File: src/rtl/key_debounce.sv
// key_debounce
//   Debounces four active-low board keys, produces a debounced active-high
//   level, one-cycle press/release pulses and (optionally) a small event
//   FIFO describing the accepted edges in the order they were seen.
//
//   Build option: define KEY_EVENT_FIFO_EN to include the pend logic, the
//   event FIFO and the overflow flag. Without it those outputs are tied low
//   and evt_ready_i is ignored.
//
// Parameters
//   DEBOUNCE_CYCLES  consecutive stable samples to accept a change (2..2^24)
//   FIFO_DEPTH       event FIFO depth, power of two (2..16)
//
// Ports
//   clk50m_i       system clock, rising edge
//   rst_n_i        asynchronous active-low reset
//   key_i[3:0]     raw keys, 0 = pressed
//   key_state_o    debounced level, 1 = pressed
//   key_press_o    one-cycle pulse on accepted press
//   key_release_o  one-cycle pulse on accepted release
//   evt_valid_o    FIFO head holds an event
//   evt_ready_i    consumer takes the head event
//   evt_key_o      head event key index
//   evt_press_o    head event type, 1 = press
//   ovf_o          sticky: at least one event was lost
module key_debounce #(
  parameter int unsigned DEBOUNCE_CYCLES = 1000000,
  parameter int unsigned FIFO_DEPTH      = 4
) (
  input  logic       clk50m_i,
  input  logic       rst_n_i,
  input  logic [3:0] key_i,
  output logic [3:0] key_state_o,
  output logic [3:0] key_press_o,
  output logic [3:0] key_release_o,
  output logic       evt_valid_o,
  input  logic       evt_ready_i,
  output logic [1:0] evt_key_o,
  output logic       evt_press_o,
  output logic       ovf_o
);

  localparam int CNT_W = $clog2(DEBOUNCE_CYCLES);
  localparam logic [CNT_W-1:0] CNT_MAX = CNT_W'(DEBOUNCE_CYCLES - 1);

  logic [3:0]       sync_q1;
  logic [3:0]       sync_q2;
  logic [3:0]       sample;
  logic [CNT_W-1:0] cnt_q [4];
  logic [3:0]       toggle;

  // Keys idle high; synchronizer resets to "released" so that a key held
  // through reset is seen as a fresh press afterwards.
  assign sample = ~sync_q2;

  // toggle[k] is the cycle in which the level change is accepted; it also
  // feeds the pend logic so the event is recorded alongside the pulse.
  always_comb begin
    toggle = '0;
    for (int k = 0; k < 4; k++) begin
      toggle[k] = (sample[k] != key_state_o[k]) && (cnt_q[k] == CNT_MAX);
    end
  end

  always_ff @(posedge clk50m_i or negedge rst_n_i) begin
    if (!rst_n_i) begin
      sync_q1       <= '1;
      sync_q2       <= '1;
      key_state_o   <= '0;
      key_press_o   <= '0;
      key_release_o <= '0;
      for (int k = 0; k < 4; k++) begin
        cnt_q[k] <= '0;
      end
    end else begin
      sync_q1       <= key_i;
      sync_q2       <= sync_q1;
      key_state_o   <= key_state_o ^ toggle;
      key_press_o   <= toggle & ~key_state_o;
      key_release_o <= toggle & key_state_o;
      for (int k = 0; k < 4; k++) begin
        if ((sample[k] == key_state_o[k]) || toggle[k]) begin
          cnt_q[k] <= '0;
        end else begin
          cnt_q[k] <= cnt_q[k] + 1'b1;
        end
      end
    end
  end

`ifdef KEY_EVENT_FIFO_EN

  localparam int AW = $clog2(FIFO_DEPTH);

  logic [3:0]    pend_q;
  logic [3:0]    ptype_q;
  logic          ovf_q;
  logic [1:0]    mem_key   [FIFO_DEPTH];
  logic          mem_press [FIFO_DEPTH];
  logic [AW-1:0] wr_ptr_q;
  logic [AW-1:0] rd_ptr_q;
  logic [AW:0]   count_q;

  logic          fifo_full;
  logic          do_pop;
  logic          do_push;
  logic          sel_valid;
  logic [1:0]    sel_key;
  logic [3:0]    push_mask;

  // Lowest-index pending key wins; descending loop so the last hit is key 0.
  always_comb begin
    sel_valid = 1'b0;
    sel_key   = 2'd0;
    for (int k = 3; k >= 0; k--) begin
      if (pend_q[k]) begin
        sel_valid = 1'b1;
        sel_key   = 2'(k);
      end
    end
  end

  assign fifo_full = (count_q == (AW+1)'(FIFO_DEPTH));
  assign do_pop    = evt_valid_o && evt_ready_i;
  // A pop frees the slot in the same cycle, so a full FIFO can still accept.
  assign do_push   = sel_valid && (!fifo_full || do_pop);
  assign push_mask = do_push ? (4'b0001 << sel_key) : 4'b0000;

  always_ff @(posedge clk50m_i or negedge rst_n_i) begin
    if (!rst_n_i) begin
      pend_q   <= '0;
      ptype_q  <= '0;
      ovf_q    <= 1'b0;
      wr_ptr_q <= '0;
      rd_ptr_q <= '0;
      count_q  <= '0;
      for (int i = 0; i < FIFO_DEPTH; i++) begin
        mem_key[i]   <= 2'd0;
        mem_press[i] <= 1'b0;
      end
    end else begin
      pend_q <= (pend_q & ~push_mask) | toggle;
      for (int k = 0; k < 4; k++) begin
        if (toggle[k]) begin
          ptype_q[k] <= ~key_state_o[k];
        end
      end
      // An older event is only lost if it is not leaving this very cycle.
      if (|(toggle & pend_q & ~push_mask)) begin
        ovf_q <= 1'b1;
      end
      if (do_push) begin
        mem_key[wr_ptr_q]   <= sel_key;
        mem_press[wr_ptr_q] <= ptype_q[sel_key];
        wr_ptr_q            <= wr_ptr_q + 1'b1;
      end
      if (do_pop) begin
        rd_ptr_q <= rd_ptr_q + 1'b1;
      end
      case ({do_push, do_pop})
        2'b10:   count_q <= count_q + 1'b1;
        2'b01:   count_q <= count_q - 1'b1;
        default: count_q <= count_q;
      endcase
    end
  end

  assign evt_valid_o = (count_q != '0);
  assign evt_key_o   = evt_valid_o ? mem_key[rd_ptr_q] : 2'd0;
  assign evt_press_o = evt_valid_o ? mem_press[rd_ptr_q] : 1'b0;
  assign ovf_o       = ovf_q;

`else

  logic unused_evt_ready;

  assign unused_evt_ready = evt_ready_i;
  assign evt_valid_o      = 1'b0;
  assign evt_key_o        = 2'd0;
  assign evt_press_o      = 1'b0;
  assign ovf_o            = 1'b0;

`endif

endmodule

File: config.mk
export PLATFORM = ihp-sg13g2
export DESIGN_NAME = key_debounce
export DESIGN_NICKNAME = d
export VERILOG_FILES = /design/src/rtl/key_debounce.sv
export SDC_FILE = /design/constraint.sdc
export NUM_CORES = 1
export LEC_CHECK = 0
export ABC_AREA = 0
export BUFFER_PORTS_ARGS = -buffer_cell sg13g2_buf_2
export CORE_MARGIN = 20
export CORE_UTILIZATION = 60
export DETAILED_ROUTE_END_ITERATION = 10
export PLACE_DENSITY = 0.89
export SLEW_MARGIN = 20
export SYNTH_ARGS = -nofsm -noshare
export SYNTH_HDL_FRONTEND = slang
export SYNTH_SLANG_ARGS = --single-unit
File: constraint.sdc
create_clock -name clk50m_i -period 2.87 [get_ports clk50m_i]
set_input_delay 0.287 -clock clk50m_i [delete_from_list [all_inputs] [get_ports clk50m_i]]
set_output_delay 0.287 -clock clk50m_i [all_outputs]
set_load 0.03 [all_outputs]
File: ihp-sg13g2_excerpts/config.mk
# From ihp-sg13g2/config.mk (excerpt)
# A value set with ?= is a default, which the design's own settings replace.
export DONT_USE_CELLS += \
sg13g2_lgcp_1 \
sg13g2_sighold \
sg13g2_slgcp_1 \
sg13g2_dfrbp_2
export IO_PLACER_V ?= Metal2
export IO_PLACER_H ?= Metal3
export MIN_ROUTING_LAYER    ?= Metal2
export MAX_ROUTING_LAYER    ?= Metal5
File: ihp-sg13g2_excerpts/tech.lef
# From ihp-sg13g2/lef/sg13g2_tech.lef (excerpt)
LAYER Metal2
  TYPE ROUTING ;
  DIRECTION VERTICAL ;
  PITCH 0.48 ;
  WIDTH 0.20 ;
END Metal2
LAYER Metal3
  TYPE ROUTING ;
  DIRECTION HORIZONTAL ;
  PITCH 0.42 ;
  WIDTH 0.20 ;
END Metal3
LAYER Metal4
  TYPE ROUTING ;
  DIRECTION VERTICAL ;
  PITCH 0.48 ;
  WIDTH 0.20 ;
END Metal4
LAYER Metal5
  TYPE ROUTING ;
  DIRECTION HORIZONTAL ;
  PITCH 0.42 ;
  WIDTH 0.20 ;
END Metal5
# From ihp-sg13g2/lef/sg13g2_stdcell.lef (excerpt)
SITE CoreSite
  CLASS CORE ;
  SIZE 0.48 BY 3.78 ;
END CoreSite
File: ihp-sg13g2_excerpts/setRC.tcl
# From ihp-sg13g2/setRC.tcl (excerpt)
# kohm/um and pF/um, for estimates until the routed wires are extracted.
set_layer_rc -layer Metal2 -resistance 2.53519E-03 -capacitance 1.69121E-04
set_layer_rc -layer Metal3 -resistance 1.54329E-03 -capacitance 1.82832E-04
set_layer_rc -layer Metal4 -resistance 6.31424E-04 -capacitance 1.66454E-04
set_layer_rc -layer Metal5 -resistance 6.84051E-04 -capacitance 8.57431E-05
set_wire_rc -signal -resistance 2.07259E-03 -capacitance 1.73072E-04
set_wire_rc -clock -resistance 2.48603E-03 -capacitance 1.44812E-04
File: ihp-sg13g2_excerpts/cells.lib
/* Parts of the Liberty data used for synthesis and timing (excerpt, values as in the source). It
   holds, for a selection of cell families, the type with the most total area after synthesis (run
   1). Some cells of the worst setup path after synthesis (run 1) are included. Delay tables are
   given for some arcs of that path. Where several tables fit an arc's edges, the slowest sets its
   delay; tables that set no delay on this path are left out. Other cells, attributes and tables are
   omitted. */
/* ihp-sg13g2/lib/sg13g2_stdcell_typ_1p20V_25C.lib */
library (sg13g2_stdcell_typ_1p20V_25C) {
  delay_model : table_lookup;
  capacitive_load_unit (1,pf);
  leakage_power_unit : "1pW";
  time_unit : "1ns";
  voltage_unit : "1V";
  input_threshold_pct_fall : 50;
  input_threshold_pct_rise : 50;
  nom_temperature : 25;
  nom_voltage : 1.2;
  output_threshold_pct_fall : 50;
  output_threshold_pct_rise : 50;
  slew_lower_threshold_pct_fall : 20;
  slew_lower_threshold_pct_rise : 20;
  slew_upper_threshold_pct_fall : 80;
  slew_upper_threshold_pct_rise : 80;
  operating_conditions (sg13g2_stdcell_typ_1p20V_25C) {
    process : 1;
    temperature : 25;
    voltage : 1.2;
  }
  lu_table_template (TIMING_DELAY_7x7ds1) {
    variable_1 : input_net_transition;
    variable_2 : total_output_net_capacitance;
  }
  cell (sg13g2_a221oi_1) {
    area : 14.5152;
    cell_leakage_power : 157.856;
    pin (Y) {
      direction : "output";
      function : "!((A1*A2)+(B1*B2)+C1)";
    }
    pin (A1) {
      direction : "input";
      capacitance : 0.00296655;
    }
    pin (A2) {
      direction : "input";
      capacitance : 0.00300247;
    }
    pin (B1) {
      direction : "input";
      capacitance : 0.00292453;
    }
    pin (B2) {
      direction : "input";
      capacitance : 0.00302059;
    }
    pin (C1) {
      direction : "input";
      capacitance : 0.0028559;
    }
  }
  cell (sg13g2_dfrbpq_1) {
    area : 48.9888;
    cell_leakage_power : 510.516;
    pin (Q) {
      direction : "output";
      function : "IQ";
      timing () {
        related_pin : "CLK";
        timing_sense : non_unate;
        timing_type : rising_edge;
        cell_rise (TIMING_DELAY_7x7ds1) {
          index_1 ("0.0186, 0.0966, 0.174, 0.3294, 0.6408, 1.263, 2.5074");
          index_2 ("0.001, 0.0234, 0.039, 0.0648, 0.108, 0.18, 0.3");
          values ( \
            "0.156312, 0.221556, 0.264872, 0.336742, 0.456284, 0.655461, 0.98727", \
            "0.193883, 0.259702, 0.303134, 0.374646, 0.494267, 0.693571, 1.02603", \
            "0.219552, 0.28525, 0.328671, 0.400172, 0.519756, 0.718981, 1.05283", \
            "0.258003, 0.323679, 0.367198, 0.438686, 0.558207, 0.75734, 1.0894", \
            "0.313349, 0.378983, 0.422406, 0.494019, 0.613563, 0.812697, 1.14462", \
            "0.389671, 0.455303, 0.498808, 0.570266, 0.689911, 0.889149, 1.22102", \
            "0.492522, 0.55849, 0.601935, 0.673454, 0.793027, 0.992345, 1.32417" \
          );
        }
      }
    }
    pin (CLK) {
      direction : "input";
      capacitance : 0.00276968;
    }
    pin (D) {
      direction : "input";
      capacitance : 0.00141962;
    }
    pin (RESET_B) {
      direction : "input";
      capacitance : 0.00508666;
    }
    ff (IQ,IQN) {
      clear : "RESET_B'";
      clocked_on : "CLK";
      next_state : "D";
    }
  }
  cell (sg13g2_mux2_2) {
    area : 19.9584;
    pin (X) {
      direction : "output";
      function : "(!S*A0)+(S*A1)";
      timing () {
        related_pin : "S";
        timing_sense : negative_unate;
        timing_type : combinational;
        when : "(A0 * !A1)";
        cell_fall (TIMING_DELAY_7x7ds1) {
          index_1 ("0.0186, 0.0966, 0.174, 0.3294, 0.6408, 1.263, 2.5074");
          index_2 ("0.001, 0.0468, 0.078, 0.1296, 0.216, 0.36, 0.6");
          values ( \
            "0.15996, 0.238554, 0.27659, 0.335951, 0.43254, 0.592519, 0.858846", \
            "0.193317, 0.272163, 0.310003, 0.369416, 0.466192, 0.626262, 0.892759", \
            "0.214624, 0.293276, 0.331283, 0.390525, 0.48729, 0.647503, 0.913652", \
            "0.245266, 0.323874, 0.36169, 0.42102, 0.517797, 0.677954, 0.944068", \
            "0.28999, 0.36845, 0.406695, 0.465923, 0.56268, 0.722743, 0.98889", \
            "0.352524, 0.431608, 0.469421, 0.528779, 0.62552, 0.785975, 1.05203", \
            "0.437078, 0.517357, 0.555379, 0.61486, 0.71183, 0.872073, 1.13843" \
          );
        }
      }
    }
    pin (A0) {
      direction : "input";
      capacitance : 0.00277208;
    }
    pin (A1) {
      direction : "input";
      capacitance : 0.00287527;
    }
    pin (S) {
      direction : "input";
      capacitance : 0.00504218;
    }
  }
  cell (sg13g2_nor3_1) {
    area : 9.072;
    cell_leakage_power : 95.0841;
    pin (Y) {
      direction : "output";
      function : "!(A+B+C)";
    }
    pin (A) {
      direction : "input";
      capacitance : 0.00301098;
    }
    pin (B) {
      direction : "input";
      capacitance : 0.00302226;
    }
    pin (C) {
      direction : "input";
      capacitance : 0.00289876;
    }
  }
  cell (sg13g2_nor4_2) {
    area : 21.7728;
    pin (Y) {
      direction : "output";
      function : "!(A+B+C+D)";
      timing () {
        related_pin : "A";
        timing_sense : negative_unate;
        timing_type : combinational;
        cell_rise (TIMING_DELAY_7x7ds1) {
          index_1 ("0.0186, 0.0966, 0.174, 0.3294, 0.6408, 1.263, 2.5074");
          index_2 ("0.001, 0.0468, 0.078, 0.1296, 0.216, 0.36, 0.6");
          values ( \
            "0.111204, 0.386114, 0.570494, 0.875226, 1.38517, 2.23498, 3.65122", \
            "0.13666, 0.41212, 0.597162, 0.9026, 1.41326, 2.26325, 3.67965", \
            "0.153314, 0.431654, 0.616906, 0.92241, 1.43355, 2.28362, 3.69974", \
            "0.175937, 0.465974, 0.651832, 0.95763, 1.47227, 2.31937, 3.73643", \
            "0.202236, 0.523651, 0.715443, 1.02435, 1.53574, 2.3867, 3.80406", \
            "0.226634, 0.61119, 0.819002, 1.14323, 1.66535, 2.51877, 3.93516", \
            "0.251214, 0.738489, 0.981652, 1.3404, 1.89618, 2.77534, 4.20275" \
          );
        }
      }
    }
    pin (A) {
      direction : "input";
      capacitance : 0.00575888;
    }
    pin (B) {
      direction : "input";
      capacitance : 0.00571716;
    }
    pin (C) {
      direction : "input";
      capacitance : 0.00567206;
    }
    pin (D) {
      direction : "input";
      capacitance : 0.00553397;
    }
  }
  cell (sg13g2_xnor2_1) {
    area : 14.5152;
    cell_leakage_power : 194.767;
    pin (Y) {
      direction : "output";
      function : "!(A^B)";
    }
    pin (A) {
      direction : "input";
      capacitance : 0.00562179;
    }
    pin (B) {
      direction : "input";
      capacitance : 0.00508831;
    }
  }
}
Word-level counts from Yosys, hierarchy flattened
Index checks and enable logic that the tools add are counted.
- register bits after elaboration: 100
- bits of input ports: 7
- word-level logic and storage cells: 42
- output and inout port bits: 17
- $add $sub $neg: 4
- bitwise gates (word level): 5
- muxes and demuxes: 4
- eq/ne operators: 12
- reductions and logical operators: 8
- operators with widths (operator ; count):
    $add A20 B1 Y20 const B ; 4
    $eq A20 B20 Y1 const B ; 4
    $mux W20 ; 4
    $and A4 B4 Y4 ; 2
    $not A4 Y4 ; 2
    $eq A1 B1 Y1 ; 4
    $logic_and A1 B1 Y1 ; 4
    $logic_or A1 B1 Y1 ; 4
    $ne A1 B1 Y1 ; 4
    $xor A4 B4 Y4 ; 1

Logic depth before layout (Yosys ltp)
Gate-level depths: netlist (run 1).
- word-level depth: 5
- mapped depth: 8
- mapped depth without buffers: 4

Worst setup path after synthesis (run 1)
Ideal clock, no wire load.
- path type: reg2reg
- start point: reg cnt_q[0] (netlist name)
- end point: reg key_state_o[3]
- arrival: 1.107 ns
- slack: 1.640 ns
- stages on the path, launching flop included: 7
- library setup time: 0.124 ns
- data required time: 2.746 ns
- path buffers: 2
- clock period less this slack: 1.230 ns
- cell sequence: dfrbpq_1 -> buf_8 -> and4_1 -> buf_8 -> nand2_2 -> nor4_2 -> mux2_2
- cells in the longest elaborated chain, start to end: 3
- RTL lines (item ; line ; text):
    start, declared ; 49 ; logic [CNT_W-1:0] cnt_q [4];
    start signal, assigned by index ; 85 ; cnt_q[k] <= cnt_q[k] + 1'b1;
    $eq A20 B20 Y1 ; 61 ; toggle[k] = (sample[k] != key_state_o[k]) && (cnt_q[k] == CNT_MAX);
    $logic_and A1 B1 Y1 ; 61 ;
    $xor A4 B4 Y4 ; 78 ; key_state_o <= key_state_o ^ toggle;
    end signal, assigned ; 78 ;
    end, declared ; 33 ; output logic [3:0] key_state_o,
No other way between the ends.

Worst setup path in the final report (run 1)
- start point: reg cnt_q[0] (netlist name)
- end point: reg cnt_q[13] (netlist name)
- cells in the longest elaborated chain, start to end: 4
- elaborated cells between the ends (all ways): 5
- classes of those cells: 1 x add/sub; 1 x eq/ne; 1 x mux; 2 x reduce/logical
- RTL lines (item ; line ; text):
    branches (longest 3 deep; another with $add A20 B1 Y20) ; - ;
    $mux W20 * ; 82 ; if ((sample[k] == key_state_o[k]) || toggle[k]) begin
Every way passes the cells marked *.

Use of the excerpt's cells after synthesis (run 1)
- cells by type (cell type ; count ; area of all instances (um^2)):
    dfrbpq_1 ; 100 ; 4898.9
    xnor2_1 ; 29 ; 420.9
    nor3_1 ; 41 ; 372.0
    a221oi_1 ; 21 ; 304.8
    nor4_2 ; 1 ; 21.8
    mux2_2 ; 1 ; 20.0
    other types (26) ; 322 ; 3316.7
    total ; 515 ; 9355.0

Worst setup path after synthesis (run 1), arc by arc
Ideal clock, no wire load.
- path type: reg2reg
- launch clock arrival: 0.0000 ns
- arc by arc (cell type ; arc ; transitions ; input slew (ns) ; load capacitance (pF) ; cell delay (ns)):
    dfrbpq_1 ; CLK -> Q ; rise -> rise ; 0.0000 ; 0.0087 ; 0.1698
    buf_8 ; A -> X ; rise -> rise ; 0.0467 ; 0.0226 ; 0.0780
    and4_1 ; B -> X ; rise -> rise ; 0.0261 ; 0.0087 ; 0.1591
    buf_8 ; A -> X ; rise -> rise ; 0.0610 ; 0.0230 ; 0.0851
    nand2_2 ; B -> Y ; rise -> fall ; 0.0269 ; 0.0139 ; 0.0646
    nor4_2 ; A -> Y ; fall -> rise ; 0.0641 ; 0.0310 ; 0.3064
    mux2_2 ; S -> X ; rise -> fall ; 0.3175 ; 0.0014 ; 0.2436
- arrival: 1.1065 ns
- data required time: 2.7460 ns
- slack: 1.6395 ns

==> results.cfg, run 1 <==
[synthesis]
yosysTopAreaCellShare = 0.5237
syn_inst = 515
synth_area_per_cell_um2 = 18.17
netlist_area_um2 = 9355
yosys-top-cells-area = dfrbpq_1, xnor2_1, xor2_1
synth_seq_cells = 100
seq_area_frac_synth = 0.5237
yosysTopAreaCell = dfrbpq_1
synth_most_common_cell = dfrbpq_1
synth_cell_types = 32
ys.flop_type = dfrbpq_1
ys_top_cells_by_count = dfrbpq_1, nor3_1, buf_1
yosysWarningCount = 1

[grt]
grt_use_metal4 = 0.0006773
grt_pass1_vias = 3752
use_metal3 = 0.1001
antenna_found_initial = 0
grt_pass1_wl_um = 22340
track_usage = 0.07020
grt_util_metal2 = 0.1907
overflow = 0
grt_max_degree = 17
grt_busiest_layer = Metal2

[timing]
setup_tns_ns = 0
hold_violations = 0
slew_headroom = 0.8378
worst_pin_slew_ns = 0.4066
drv_fanout = 1
max_freq_ghz = 0.6430
drv_slew = 0
skew_ns = 0.004915
post-route-period-util = 0.5419
period_needed_ns = 1.555
setup_viol = 0
rsz0062_at_grt = false

[critical_path]
cp.required_ns = 3.08
worstSetupStartpointType = register
arrival_ns = 1.77
critical_path_peak_fanout = 8
r2r_start = cnt_q[0]
r2r-end = cnt_q[13]
crit_type = register to register
r2r_slack_ns = 1.31
worst_setup_path_end_kind = register
worstRegToRegCells = 6

[placed_design]
io_buffers = 17
placedInstanceArea_um2 = 9335
gp_congestion = 0.4822
hpwl_um = 9558

[clock_tree]
cts_hold_buffers = 0
clockRootBuffer = buf_4
cts.sinks = 100
cts_max_path_buffers = 2
htree_levels = 4
cts_setup_buffers = 0
cts-buffers-inserted = 17
cts_tree = done
cts_resized = 0
clk_pin_slew_worst_paths_ns = 0.04
clkLatencyLatePin_ns = 0.34

[route]
postRouteAntennaNets = 0
vias = 3843
dr.first_iter.drc_count = 321
drc = 0
vias_per_cell = 6.975
wl_per_cell_um = 24.15
drtPass1Iterations = 4
wl_um = 13310

[die]
die_area_um2 = 27180
io_pins = 24
nWellTaps = 0
die_h_um = 164.9
die_x_um = 164.9
initial_core_util = 0.6221
row_count = 32
core_um2 = 15040

[final_layout]
fill_cells = 714
antenna_cells = 0
area_growth_pct = 4.674
layout.nets = 548
post-route-util = 0.6512
seq_area_um2 = 4899
multi_input_area_um2 = 3836
design_area_um2 = 9792
drive_above_1_share = 0.08530

[run_status]
violations = fanout limit
status = finished, violations left

[hold_path]
min_to = sync_q1[0]
hp-start = key_i[0]
whs_path_depth = 2
hp-class = primary input to register

[power]
p_leak_uw = 0.3752
powerDensity_nw_per_um2 = 279.3
peakVddDrop_v = 0.004764

[flow_run]
max-cap-violations = 0
## placed cells by master (no fill, tap or decap)
master and n:
and3_1 12, o21ai_1 23, buf_1 37, xor2_1 27
buf_2 17, or2_1 2, nand4_1 27, nor4_2 1
nand2b_1 5, xnor2_1 29, and4_1 15, inv_1 38
mux2_2 1, dfrbpq_1 100, buf_8 16, tielo 5
nor2_1 12, nand2_1 18, nor3_2 10, nand3b_1 1
nor3_1 41, or4_1 5, nand2_2 1, a21oi_1 4
nor4_1 16, and2_1 16, mux2_1 1, a221oi_1 21
nand3_1 23, or3_1 20, nor2b_1 6, buf_4 1
## sequential cells by signal, summed over array words and instances (netlist names)
signal         cells
key_state_o        4
sync_q1            4
key_release_o      4
key_press_o        4
cnt_q             80
sync_q2            4
## metrics by stage
stage          setup WS [ns]  std cells  hold slack [ns]  power [uW]
2_1_floorplan          1.640        519           0.1836        1960
3_3_place_gp           1.379        522           0.1852        1983
3_5_place_dp           1.333        522           0.1842        1987
4_1_cts                1.321        551          0.03174        2755
5_1_grt                1.188        551          0.01014        2815
6_report               1.315        551          0.04657        2735
## worst max path at each step
stage	from	end	slack, ns
floorplan	cnt_q[0]	key_state_o[3]	1.64
global placement	cnt_q[40]	cnt_q[51]	1.38
detailed placement	cnt_q[0]	cnt_q[13]	1.33
CTS	cnt_q[0]	cnt_q[13]	1.32
global route	cnt_q[40]	cnt_q[51]	1.19
finish	cnt_q[0]	cnt_q[13]	1.31
## area by class of cell
class	instances	share of cell area
clock buffer	17	0.04002
clock inverter	12	0.006670
inverter	26	0.01445
multi-input combinational	337	0.3917
sequential	100	0.5003
tie	5	0.003706
timing repair buffer	54	0.04317
## routing by layer
layer / vias to the layer above / share of wire / wire length (um)
Metal3: 124 / 0.40 / 5379
Metal5: - / 0.0011 / 15
Metal4: 2 / 0.048 / 638
Metal2: 1751 / 0.55 / 7275
Metal1: 1966 / - / -
## worst max-delay path: stages, from the launching register on
cell,delay [ns]
dfrbpq_1,0.26
and4_1,0.27
nand2_2,0.11
nor4_2,0.21
buf_1,0.22
buf_1,0.27
nor3_2,0.09
## power breakdown
part           switching [uW]  internal (uW)
clock                     335            433
combinational            39.0           16.4
sequential               12.1           1900
total                     386           2350
## cell families (layout without fill, tap and decap cells)
| family | after synthesis | count (layout) | synth area share |
|---|---|---|---|
| compound gates | 48 | 48 | 0.05877 |
| xor+xnor | 56 | 56 | 0.08689 |
| buf+inv | 77 | 109 | 0.06555 |
| flops | 100 | 100 | 0.5237 |
| mux | 2 | 2 | 0.004073 |
| other cells | 1 | 5 | 0.0007758 |
| simple gates | 231 | 231 | 0.2603 |
Note: power is estimated with default switching activity, not from simulation.
==> run 2, diff against run 1 <==
- CORE_UTILIZATION: 60 -> 55
- PLACE_DENSITY: 0.89 -> 0.86
- clock period: 2.87 -> 1.4 ns (I/O delays scaled with it)
==> run 2 against run 1 <==
- the run still ends with fanout limit unresolved
- fmax grew 16%
- clock skew shrank 0.00065 ns
- first-iteration DRC count shrank 21%
- die area grew 6.9%
- via count shrank 1.9%
- final cell count grew 3.8%
- clock-buffer cell count is the same
- critical path depth is the same
- flip-flop and latch count is the same
- power grew 110%
- hold slack gained 0.14 ns
- largest cell class unchanged
- sequential share of layout area shrank 1.2 points
==> results.cfg, run 2 (synthesis results as in run 1) <==
[route]
wl_per_cell_um = 23.60
vias = 3769
dr.first_iter.drc_count = 252
wl_um = 13500
postRouteAntennaNets = 0
drtPass1Iterations = 4
vias_per_cell = 6.589
drc = 0

[power]
internal-power_uw = 4823
switching_power_uw = 810.2
p_leak_uw = 0.4353
powerDensity_nw_per_um2 = 561.7
combPwrFrac = 0.022
design_power_total_uw = 5633
swShare = 0.1438
clkPwrFrac = 0.283
power.share.sequential = 0.695
peakVddDrop_v = 0.008638

[final_layout]
drive_above_1_share = 0.09790
post-route-util = 0.6181
design_area_um2 = 10030
final_common_cell = dfrbpq_1
top_register = cnt_q
area_growth_pct = 7.215
largest_register_ffs = 80
layout.nets = 569
antenna_cells = 0
final_cell_mix = dfrbpq_1, buf_1, nor3_1

[grt]
grt_max_degree = 17
grt_pass1_vias = 3806
grt_busiest_layer = Metal2
grt_pass1_wl_um = 22590
grt_use_metal4 = 0
grt_util_metal2 = 0.1756
overflow = 0
track_usage = 0.06554
use_metal3 = 0.09609
antenna_found_initial = 0

[critical_path]
arrival_ns = 1.53
worstSetupStartpointType = register
r2r_slack_ns = 0.06
critical_path_peak_fanout = 8
cp.required_ns = 1.59
worstRegToRegCells = 6
crit_type = register to register
worst_setup_path_end_kind = register
r2r_start = cnt_q[20]
critPathLaunch = cnt_q[20]
r2r-end = cnt_q[35]
crit_end = cnt_q[35]

[timing]
drv_slew = 0
worst_pin_slew_ns = 0.2976
skew_ns = 0.004266
slew_headroom = 0.8813
rsz0062_at_grt = false
hold_violations = 0
drv_fanout = 1
fin_ws_ns = 0.06107
period_needed_ns = 1.339
post-route-period-util = 0.9564
setup_viol = 0
max_freq_ghz = 0.7469
setup_tns_ns = 0

[die]
die_x_um = 170.4
die_area_um2 = 29040
die_h_um = 170.4
initial_core_util = 0.5765
row_count = 33
core_um2 = 16230
nWellTaps = 0
io_pins = 24

[run_status]
status = finished, violations left
violations = fanout limit

[clock_tree]
cts.sinks = 100
cts_max_path_buffers = 2
clkLatencyLatePin_ns = 0.33
clockRootBuffer = buf_4
cts_tree = done
htree_levels = 4
clk_pin_slew_worst_paths_ns = 0.04
cts-buffers-inserted = 17

[placed_design]
placedInstanceArea_um2 = 9469
gp_congestion = 0.4776
post-place-ws_ns = 0.04974
io_buffers = 17
hpwl_um = 9629

[hold_path]
hp-class = primary input to asynchronous set/reset pin

[flow_run]
max-cap-violations = 0
-- run 2: changes by cell type in the layout (fill, tap and decap cells not counted), moves of 2 or more --
cell / delta
nor4_2: +2
dlygate4sd3_1: +4
nor4_1: -2
buf_1: +11
buf_2: +5
-- run 2: how the worst min path moves through the flow --
| stage | depth (start not counted) | endpoint | slack (ns) |
|---|---|---|---|
| after floorplan | 0 | sync_q2[0] | 0.18 |
| after global placement | 0 | sync_q2[0] | 0.18 |
| after detailed placement | 0 | sync_q2[0] | 0.19 |
| after CTS | 2 | sync_q1[2] | 0.18 |
| after global routing | 2 | key_state_o[2] | 0.18 |
| final | 2 | key_state_o[2] | 0.18 |
-- run 2: metrics by stage --
step	hold WS (ns)	std cells
global route	0.1761	572
detailed placement	0.1886	537
CTS	0.1832	570
global placement	0.1843	537
floorplan	0.1836	519
finish	0.1836	572
-- run 2: metal layers --
layer / up-vias / routed length [um]
Metal2: 1676 / 7710
Metal3: 79 / 5500
Metal5: - / 12
Metal4: 3 / 275
Metal1: 2011 / -
-- run 2: repair_timing --
action,CTS,global route
resized for setup,0,3
hold buffers,4,0
endpoints found under the setup margin,0,33
setup buffers,0,2
endpoints found under the hold margin,4,0
-- run 2: power groups by stage --
stage / Sequential (uW) / Clock [uW] / Combinational, uW
6_report: 3920 / 1590 / 124
4_1_cts: 3920 / 1630 / 125
3_3_place_gp: 3960 / 0 / 113
3_5_place_dp: 3960 / 0 / 116
5_1_grt: 3920 / 1730 / 138
2_1_floorplan: 3950 / 0 / 65.1
-- run 2: cell type report --
| type | instances | area (um^2) |
|---|---|---|
| fillers | 802 | 6196 |
| flip-flops and latches | 100 | 4899 |
| multi-input cells | 337 | 3859 |
| repair buffers | 75 | 636.9 |
| clock buffers | 17 | 391.9 |
| inverters | 26 | 141.5 |
| clock inverters | 12 | 65.32 |
| tie cells | 5 | 36.29 |
-- run 2: worst max-delay path: stages, from the launching register on --
cell and delay [ns]:
dfrbpq_1 0.24, and4_1 0.29, nand4_1 0.14, buf_2 0.14, buf_1 0.11, or3_1 0.14, a221oi_1 0.13
==> run 3, diff against run 2 <==
- RECOVER_POWER: not set -> 50
==> run 3 against run 2 <==
- die area is the same
- fmax about the same
- highest routed layer unchanged
- first-iteration DRC count rose by 2.4%
- clock power barely moved
- via count rose by 0.24%
- utilization is essentially flat
- register-to-register slack hardly changed
- hold slack better by 0.013 ns
- power hardly changed
- the flow still finishes with violations (fanout limit)
- flip-flop and latch count stayed put
- combinational power barely moved
- final area hardly changed
==> results.cfg, run 3 (synthesis results as in run 1) <==
[run_status]
status = finished, violations left
violations = fanout limit

[grt]
track_usage = 0.06554
grt_pass1_wl_um = 22590
antenna_found_initial = 0
grt_max_degree = 17
overflow = 0
grt_pass1_vias = 3806

[clock_tree]
cts-buffers-inserted = 17
cts_max_path_buffers = 2
cts_tree = done
clk_pin_slew_worst_paths_ns = 0.04
cts.sinks = 100
htree_levels = 4
clkLatencyLatePin_ns = 0.33
clockRootBuffer = buf_4

[placed_design]
gp_congestion = 0.4776
io_buffers = 17
hpwl_um = 9629

[route]
postRouteAntennaNets = 0
drtPass1Iterations = 4
vias = 3778
wl_per_cell_um = 23.59
wl_um = 13490
vias_per_cell = 6.605
dr.first_iter.drc_count = 258
drc = 0

[critical_path]
critPathLaunch = cnt_q[20]
arrival_ns = 1.53
crit_slowest_cell = and4_1
crit_type = register to register
worstRegToRegCells = 6
path_cells = and4_1 > nand4_1 > buf_2 > buf_1 > or3_1 > a221oi_1
cp_slowest_stage_delay_ns = 0.29
cp.required_ns = 1.59
worst_setup_path_end_kind = register
r2r_start = cnt_q[20]
critical_path_peak_fanout = 8
worstSetupStartpointType = register

[power]
internal-power_uw = 4822
power.share.sequential = 0.695
clkPwrFrac = 0.283
combPwrFrac = 0.022
swShare = 0.1440
powerDensity_nw_per_um2 = 561.9
switching_power_uw = 811.0
p_leak_uw = 0.4363
peakVddDrop_v = 0.008643

[final_layout]
fill_cells = 799
seq_area_um2 = 4899
antenna_cells = 0
area_growth_pct = 7.157
layout.nets = 569
top_register = cnt_q
largest_register_ffs = 80
drive_above_1_share = 0.09266
final_cell_mix = dfrbpq_1, buf_1, nor3_1
final_common_cell = dfrbpq_1
multi_input_area_um2 = 3859

[timing]
setup_tns_ns = 0
post-route-period-util = 0.9568
max_freq_ghz = 0.7465
setup_viol = 0
drv_fanout = 1
hold_violations = 0
skew_ns = 0.004659
hold_slack_ns = 0.1969
slew_headroom = 0.8810
drv_slew = 0
period_needed_ns = 1.340
worst_pin_slew_ns = 0.2983
rsz0062_at_grt = false

[die]
initial_core_util = 0.5765
die_area_um2 = 29040
die_x_um = 170.4
io_pins = 24
die_h_um = 170.4
row_count = 33
core_um2 = 16230
nWellTaps = 0

[hold_path]
whs_path_depth = 0
hp-class = register to register
hp-start = sync_q1[2]

[flow_run]
max-cap-violations = 0
==> run 3: area by class of cell <==
| type | instances | share of cell area |
|---|---|---|
| Clock buffer | 17 | 0.03909 |
| Sequential cell | 100 | 0.4887 |
| Multi-Input combinational cell | 337 | 0.3850 |
| Tie cell | 5 | 0.003620 |
| Clock inverter | 12 | 0.006516 |
| Inverter | 26 | 0.01412 |
| Timing Repair Buffer | 75 | 0.06299 |
==> run 3: final timing paths <==
kind	to	slack (ns)
setup / recovery	cnt_q[35]	0.06
hold / removal	sync_q2[2]	0.20
setup reg to reg	cnt_q[35]	0.06
hold reg to reg	sync_q2[2]	0.20
max in group asynchronous	cnt_q[44]	0.79
min in group asynchronous	key_press_o[2]	0.24
==> run 3: power groups by stage <==
| stage | Sequential (uW) | Combinational [uW] | Clock, uW |
|---|---|---|---|
| floorplan | 3950 | 65.1 | 0 |
| global placement | 3960 | 113 | 0 |
| detailed placement | 3960 | 116 | 0 |
| CTS | 3920 | 125 | 1630 |
| global route | 3920 | 136 | 1730 |
| finish | 3920 | 123 | 1590 |
==> run 3: worst max-delay path: cells and delay by family (launching register included) <==
kind	cells	cell delay (ns)
simple gates	3	0.57
flops	1	0.24
compound gates	1	0.13
buf+inv	2	0.25
==> run 3: layer usage <==
metal   vias up  GRT usage  wire, um
Metal1     2011          -         -
Metal3       72    0.09609      5488
Metal2     1692     0.1756      7743
Metal4        3          0       248
Metal5        -          0        12
==> run 3: repair_timing <==
item | CTS | global route
endpoints found under the setup margin | 0 | 33
setup buffers | 0 | 2
gates resized for setup | 0 | 3
hold buffers | 4 | 0
endpoints found under the hold margin | 4 | 0
==> run 3: metrics by stage <==
stage	setup WS, ns	std cells	area, um^2	util	total power [uW]
finish	0.06046	572	10020	0.6178	5633
global route	0.02280	572	10020	0.6178	5786
CTS	0.02863	570	9992	0.6158	5669
detailed placement	0.04974	537	9469	0.5836	4075
global placement	0.1249	537	9469	0.5836	4070
floorplan	0.1695	519	9384	-	4019
